File: src/rtl/rf_pkg.sv
// Shared defaults and address-width helper for the multi-port register file.
package rf_pkg;

  localparam int unsigned XLEN_DEF  = 32;
  localparam int unsigned NREGS_DEF = 32;
  localparam int unsigned NRD_DEF   = 2;

  function automatic int unsigned clog2(input int unsigned n);
    int unsigned w;
    w = 0;
    while ((64'd1 << w) < 64'(n)) w++;
    return w;
  endfunction

endpackage

File: src/rtl/rf_scoreboard.sv
// Pending-write scoreboard: one busy bit per register, plus a raw busy lookup per read port.
module rf_scoreboard
  import rf_pkg::*;
#(
  parameter int unsigned NREGS = NREGS_DEF,
  parameter int unsigned NRD   = NRD_DEF,
  parameter int unsigned AW    = clog2(NREGS)
) (
  input  logic              clk,
  input  logic              reset,
  input  logic [NRD*AW-1:0] rd_addr,
  input  logic              iss_valid,
  input  logic [AW-1:0]     iss_addr,
  input  logic              we,
  input  logic [AW-1:0]     wr_addr,
  input  logic              flush,
  output logic [NRD-1:0]    rd_busy
);

  localparam logic [AW:0] LIMIT = (AW+1)'(NREGS);

  logic [NREGS-1:0] busy;

  function automatic logic valid_addr(input logic [AW-1:0] a);
    return (a != '0) && ({1'b0, a} < LIMIT);
  endfunction

  // Bit 0 is only ever touched by reset, so it stays 0. Issue outranks
  // writeback so a new producer of the same register remains outstanding.
  always_ff @(posedge clk or posedge reset) begin
    if (reset) begin
      busy <= '0;
    end else if (flush) begin
      busy <= '0;
    end else begin
      for (int unsigned r = 1; r < NREGS; r++) begin
        if (iss_valid && iss_addr == AW'(r))
          busy[r] <= 1'b1;
        else if (we && wr_addr == AW'(r))
          busy[r] <= 1'b0;
      end
    end
  end

  always_comb begin
    rd_busy = '0;
    for (int unsigned i = 0; i < NRD; i++) begin
      if (valid_addr(rd_addr[i*AW +: AW]))
        rd_busy[i] = busy[rd_addr[i*AW +: AW]];
    end
  end

endmodule

File: src/rtl/reg_file_mp.sv
// Multi-read-port register file with r0 hardwired to zero, optional write-to-read
// forwarding, and a pending-write scoreboard for hazard detection.
module reg_file_mp
  import rf_pkg::*;
#(
  parameter  int unsigned XLEN   = XLEN_DEF,
  parameter  int unsigned NREGS  = NREGS_DEF,
  parameter  int unsigned NRD    = NRD_DEF,
  parameter  int unsigned BYPASS = 1,
  localparam int unsigned AW     = clog2(NREGS)
) (
  input  logic                clk,
  input  logic                reset,
  input  logic [NRD*AW-1:0]   rd_addr_pi,
  output logic [NRD*XLEN-1:0] rd_data_po,
  output logic [NRD-1:0]      rd_busy_po,
  output logic                hazard_po,
  input  logic                we_pi,
  input  logic [AW-1:0]       wr_addr_pi,
  input  logic [XLEN-1:0]     wr_data_pi,
  input  logic                iss_valid_pi,
  input  logic [AW-1:0]       iss_addr_pi,
  input  logic                flush_pi
);

  localparam logic [AW:0] LIMIT = (AW+1)'(NREGS);

  logic [XLEN-1:0] regs [NREGS];
  logic [AW-1:0]   raddr [NRD];
  logic [NRD-1:0]  sb_busy;
  logic            wr_ok;

  function automatic logic valid_addr(input logic [AW-1:0] a);
    return (a != '0) && ({1'b0, a} < LIMIT);
  endfunction

  for (genvar g = 0; g < NRD; g++) begin : g_raddr
    assign raddr[g] = rd_addr_pi[g*AW +: AW];
  end

  assign wr_ok = we_pi && valid_addr(wr_addr_pi);

  always_ff @(posedge clk or posedge reset) begin
    if (reset) begin
      for (int unsigned i = 0; i < NREGS; i++) regs[i] <= '0;
    end else if (wr_ok) begin
      regs[wr_addr_pi] <= wr_data_pi;
    end
  end

  rf_scoreboard #(
    .NREGS(NREGS),
    .NRD  (NRD),
    .AW   (AW)
  ) u_scoreboard (
    .clk      (clk),
    .reset    (reset),
    .rd_addr  (rd_addr_pi),
    .iss_valid(iss_valid_pi),
    .iss_addr (iss_addr_pi),
    .we       (we_pi),
    .wr_addr  (wr_addr_pi),
    .flush    (flush_pi),
    .rd_busy  (sb_busy)
  );

  // A forwarded read is also a completed write, so its busy flag is masked.
  always_comb begin
    rd_data_po = '0;
    rd_busy_po = '0;
    for (int unsigned i = 0; i < NRD; i++) begin
      if (valid_addr(raddr[i])) begin
        if (BYPASS != 0 && we_pi && wr_addr_pi == raddr[i]) begin
          rd_data_po[i*XLEN +: XLEN] = wr_data_pi;
        end else begin
          rd_data_po[i*XLEN +: XLEN] = regs[raddr[i]];
          rd_busy_po[i]              = sb_busy[i];
        end
      end
    end
  end

  assign hazard_po = |rd_busy_po;

endmodule

File: config.mk
export PLATFORM = asap7
export DESIGN_NAME = reg_file_mp
export DESIGN_NICKNAME = d
export VERILOG_FILES = /design/src/rtl/rf_pkg.sv /design/src/rtl/rf_scoreboard.sv /design/src/rtl/reg_file_mp.sv
export SDC_FILE = /design/constraint.sdc
export NUM_CORES = 2
export LEC_CHECK = 0
export ABC_AREA = 1
export BUFFER_PORTS_ARGS = -buffer_cell BUFx2_ASAP7_75t_R
export CAP_MARGIN = 40
export CORE_MARGIN = 1
export CORE_UTILIZATION = 65
export CORNER = TC
export CTS_CLUSTER_DIAMETER = 20
export CTS_CLUSTER_SIZE = 10
export DETAILED_ROUTE_END_ITERATION = 7
export GPL_ROUTABILITY_DRIVEN = 0
export HOLD_SLACK_MARGIN = 5.0
export PLACE_DENSITY = 0.84
export SLEW_MARGIN = 5
export SYNTH_ARGS = -nofsm -noshare
export SYNTH_HDL_FRONTEND = slang
export SYNTH_SLANG_ARGS = --single-unit
File: constraint.sdc
# times in ps, capacitances in fF
create_clock -name clk -period 6700 [get_ports clk]
set_input_delay 1675 -clock clk [delete_from_list [all_inputs] [get_ports clk]]
set_output_delay 1675 -clock clk [all_outputs]
set_load 2 [all_outputs]
Yosys cells after proc, flatten, opt, wreduce, memory -nomap -nowiden
Index checks and enable logic that the tools add are counted.
{"block": "op_classes", "magnitude_cmp": 6, "eq_ne": 64, "n_mux": 84, "n_bitwise": 3, "reduce_logical": 101}
{"operator": "$bwmux 1024", "count": 1}
{"operator": "$bmux 32 s5", "count": 2}
{"operator": "$mux 32", "count": 9}
{"operator": "$demux 32 s5", "count": 1}
{"operator": "$eq 5x5->1 const B", "count": 32}
{"operator": "$reduce_bool 3->1", "count": 31}
{"operator": "$eq 5x4->1 const B", "count": 16}
{"operator": "$mux 1", "count": 68}
{"operator": "$logic_and 1x1->1", "count": 66}
{"operator": "$eq 5x3->1 const B", "count": 8}
{"operator": "$mux 31", "count": 1}
{"operator": "$eq 5x2->1 const B", "count": 4}
{"operator": "$ge 6x6->1 const B", "count": 3}
{"operator": "$not 5->6", "count": 3}
{"operator": "$reduce_bool 5->1", "count": 3}
{"operator": "$lt 5x6->1 const B", "count": 2}
{"operator": "$bmux 1 s5", "count": 2}
{"operator": "$eq 5x1->1 const B", "count": 2}
{"operator": "$eq 5x5->1", "count": 2}
{"operator": "$lt 6x1->1 const B", "count": 1}
{"operator": "$reduce_or 2->1", "count": 1}
{"block": "word_totals", "ff_bits": 1055, "input_bits": 57, "out_inout_bits": 67, "word_cells": 321}

Depth between registers and ports, before layout
{"block": "depth", "depth_word": 6, "ltp_mapped": 11, "depth_no_buf": 8}

Modules after synthesis
From an unflattened synthesis, not the netlist that was laid out.
{"block": "hier_totals", "hier_cells": 8077, "area_unflattened_um2": 1050.343}
{"module": "reg_file_mp", "n_inst": 1, "cells_each": 7726, "area_each_um2": 1008.003, "seq_area_each_um2": 376.047}
{"module": "rf_scoreboard", "n_inst": 1, "cells_each": 351, "area_each_um2": 42.340, "seq_area_each_um2": 11.751}

Least setup slack after synthesis
OpenSTA, ideal clock, no wires.
{"block": "synth_timing", "kind": "in2out", "from": "input rd_addr_pi[7]", "to": "output rd_data_po[44]", "arrival_time_ps": 1872.9, "setup_slack_ps": 3152.1, "cell_stages": 8, "cell_sequence": "BUFx3 XOR2x2 OR3x1 NOR2x1 BUFx3 BUFx2 AOI21x1 AOI21x1"}
{"block": "synth_via", "elab_chain_cells": 6}
{"item": "start: declaration", "line_no": "reg_file_mp.sv:14", "text": "input logic [NRD*AW-1:0] rd_addr_pi,"}
{"item": "$not 5->6 (implied by the code)", "line_no": "reg_file_mp.sv:76", "text": "rd_data_po[i*XLEN +: XLEN] = regs[raddr[i]];"}
{"item": "$bmux 32 s5", "line_no": "reg_file_mp.sv:76"}
{"item": "$mux 32 (implied by the code) (2 in series)", "line_no": "reg_file_mp.sv:76"}
{"item": "$mux 32", "line_no": "reg_file_mp.sv:73", "text": "if (BYPASS != 0 && we_pi && wr_addr_pi == raddr[i]) begin"}
{"item": "$mux 32 (*)", "line_no": "reg_file_mp.sv:72", "text": "if (valid_addr(raddr[i])) begin"}
{"item": "end: declaration", "line_no": "reg_file_mp.sv:15", "text": "output logic [NRD*XLEN-1:0] rd_data_po,"}
Mark *: on every way between the ends. The rest lies on a longest branch, timed or not. The select of a mux whose other input is x is not followed.

Final worst setup path
{"block": "layout_timing", "from": "input rd_addr_pi[5]", "to": "output rd_data_po[33]"}
The elaborated chain is that of the path after synthesis.

==> results.toml <==
[synthesis]
ys_seq_area_share_pct = 37.5
synth_cell_types = 29
ys_ff_latch = 1023
syn_inst = 7994
synth_flop_cell = "DFFASRHQNx1"
syn_area_um2 = 1040
yosysWarnings = 1
avgSynthCellArea_um2 = 0.130
async_flop_share_pct = 100

[power_and_ir_drop]
p_leak_nw = 749
ir_worst_vdd_mv = 0.366
power_frac_clock_pct = 32.2
power_frac_comb_pct = 28.5
power_frac_seq_pct = 39.3
p_int_w = 0.000383
p_sw_share_pct = 34.1
powerDensity_nw_per_um2 = 528
p_switching_w = 0.000199

[routing]
route.vias.total = 81700
viasPerCell = 9.05
ant_nets = 0
drcViolationCount = 0
drt_wl_total_mm = 31.1
route.m3.wl_mm = 14.8
m4_length_mm = 7.34
dr.pass1.iters = 5
drt-initial-drc-count = 2361
wl_per_cell_um = 3.44
drt-m2-wl_mm = 7.64

[setup_path]
path_class = "in2out"
end_kind = "output pin"
reg2reg_slack_ps = 6558
crit_required_ps = 5025
ff2ff_path_depth = 2
r2r_start = "regs[875]$_DFFE_PP0P_"
critPathMaxFanout = 73
cp-startpoint = "rd_addr_pi[5]"
critPathArrivalTime_ps = 2283
endpoint = "rd_data_po[33]"
reg2reg_to = "regs[875]$_DFFE_PP0P_"
start_kind = "input port"

[sta]
period_share_pct = 59.1
tightest_slew_ps = 558
setup_viol = 0
hold_violations = 0
slew_headroom_pct = -74.5
period_needed_ps = 3958
finClkSkew_ps = 0
setup_ws_ps = 2742
fmax_ghz = 0.253
tns_ps = 0
maxSlewViolCount = 210
rsz0062_at_grt = "no"

[cts]
cts_setup_buffers = 0
clockRootBuffer = "BUFx8"
path_clk_slew_ps = 11
cts.sinks = 1023
worstSkewPairLatency_ps = 119
cts_buffer_depth = 3
post_cts_resized = 0
cts_buffers = 112
hold_buffers = 0
cts_tree = "built"
htree_levels = 3

[hold_path]
hold_depth = 2
hold_class = "reg2reg"

[die]
die_y_um = 41.9
die-area_um2 = 1760
fp-row-count = 147
die_w_um = 41.9
start_util_pct = 65.5
ios = 124
coreArea_um2 = 1580

[layout]
drive_above_1_share_pct = 13.2
utilization_pct = 69.8
finalNetCount = 8708
area_growth_pct = 6.66
final_area_um2 = 1100
multi_input_comb_area_um2 = 561
antenna_cells = 0
fill_cells = 7768
final_cells = 9024
seq_area_um2 = 388

[global_routing]
grt.overflow.total = 0
first_global_vias = 70900
grt_max_degree = 172
track_usage_pct = 20.8
grt_pass1_wl_mm = 44.5

[status]
status = "complete, but fails checks"
violations = "slew limit"

[placed_design]
hpwl_mm = 17.9
placedCellCount = 8896
post-place-ws_ps = 2802
place_area_um2 = 1060
io_buffers = 123

[run]
maxCapViolations = 0
## cell usage after synthesis, types with 3 or more instances
cell	n	area share (%)
AO21x1	1230	10
DFFASRHQNx1	1023	37
NAND2x1	934	7.9
NOR2x1	920	7.8
AOI21x1	821	9.2
OA21x2	637	6.3
INVx1	575	2.4
OAI21x1	553	6.2
BUFx2	545	3.8
BUFx3	173	1.5
AND3x1	159	1.3
AOI211x1	100	1.7
OAI22x1	82	1.2
AND2x2	46	0.39
NOR3x1	37	0.57
NAND2x2	28	0.39
OR3x1	27	0.23
OR5x1	24	0.27
BUFx5	18	0.20
BUFx4	16	0.16
BUFx6f	11	0.15
NAND3x1	11	0.17
BUFx4f	8	0.090
XNOR2x2	6	0.093
XOR2x2	3	0.046
## cell type report
| cell class | instances | share of cell area [%] |
|---|---|---|
| clock buffer | 115 | 3.22 |
| clock inverter | 4 | 0.0502 |
| inverter | 579 | 2.36 |
| multi-input combinational | 5620 | 50.8 |
| sequential | 1023 | 35.1 |
| tap | 368 | 0.972 |
| tie | 1023 | 4.05 |
| timing repair buffer | 292 | 3.43 |
## power by group through the flow
stage          clock (W)  combinational (W)  sequential, W
2_1_floorplan          0           0.000142       0.000236
3_3_place_gp           0           0.000158       0.000230
3_5_place_dp           0           0.000161       0.000231
4_1_cts         0.000185           0.000162       0.000228
5_1_grt         0.000192           0.000171       0.000231
6_report        0.000188           0.000166       0.000229
## logic make-up (layout without fill, tap and decap cells)
kind of cell,after synthesis,count (layout),synth area share (%)
AO/OA/AOI/OAI,3423,3423,35.0
AND/OR/NAND/NOR,2188,2188,19.1
buffers and inverters,1350,990,8.36
flip-flops,1023,1023,37.5
XOR/XNOR,9,9,0.139
other,1,1023,0.00422
## metrics by stage
step	power [W]	hold WS, ps
6_report	0.000583	71.5
5_1_grt	0.000594	72.6
4_1_cts	0.000576	70.9
3_5_place_dp	0.000392	70.7
3_3_place_gp	0.000388	70.7
2_1_floorplan	0.000378	68.8
## flip-flops by register name, indices dropped and copies added (netlist names)
register	count
regs	992
u_scoreboard.busy	31
## routing by layer
| layer | global-route usage (%) | vias up | share of wire [%] |
|---|---|---|---|
| M6 | 0.169 | 4 | 0.28 |
| M2 | 45.3 | 43800 | 25 |
| M7 | 0.0786 | - | 0.029 |
| M1 | - | 26800 | - |
| M4 | 10.3 | 1014 | 24 |
| M5 | 4.99 | 56 | 3.7 |
| M3 | 41.9 | 9932 | 48 |
## placed cells by master, fill, tap and decap left out, types with 13 or more instances in the layout
cell type / count
AO21x1: 1230
DFFASRHQNx1: 1023
TIEHIx1: 1023
NAND2x1: 934
NOR2x1: 920
AOI21x1: 821
OA21x2: 637
INVx1: 568
OAI21x1: 553
AND3x1: 159
BUFx16f: 125
BUFx2: 113
AOI211x1: 100
BUFx3: 99
OAI22x1: 82
AND2x2: 46
NOR3x1: 37
NAND2x2: 28
OR3x1: 27
BUFx6f: 27
OR5x1: 24
BUFx24: 18
BUFx8: 13
## how the worst min path moves through the flow
stage / startpoint / to / slack [ps]
floorplan: regs[741]$_DFFE_PP0P_ / regs[741]$_DFFE_PP0P_ / 69
global placement: regs[32]$_DFFE_PP0P_ / regs[32]$_DFFE_PP0P_ / 71
detailed placement: regs[32]$_DFFE_PP0P_ / regs[32]$_DFFE_PP0P_ / 71
CTS: regs[765]$_DFFE_PP0P_ / regs[765]$_DFFE_PP0P_ / 71
global route: regs[48]$_DFFE_PP0P_ / regs[48]$_DFFE_PP0P_ / 73
finish: regs[316]$_DFFE_PP0P_ / regs[316]$_DFFE_PP0P_ / 72
## worst max-delay path, cell delays in order
cell and delay [ps]:
BUFx8 34, INVx13 41, NOR2x1 138, BUFx3 83, NAND2x1 45, OAI21x1 19
AOI21x1 16, AOI21x1 19, AOI21x1 19, AOI21x1 35, BUFx2 35
Power figures use the tool's default switching activity.
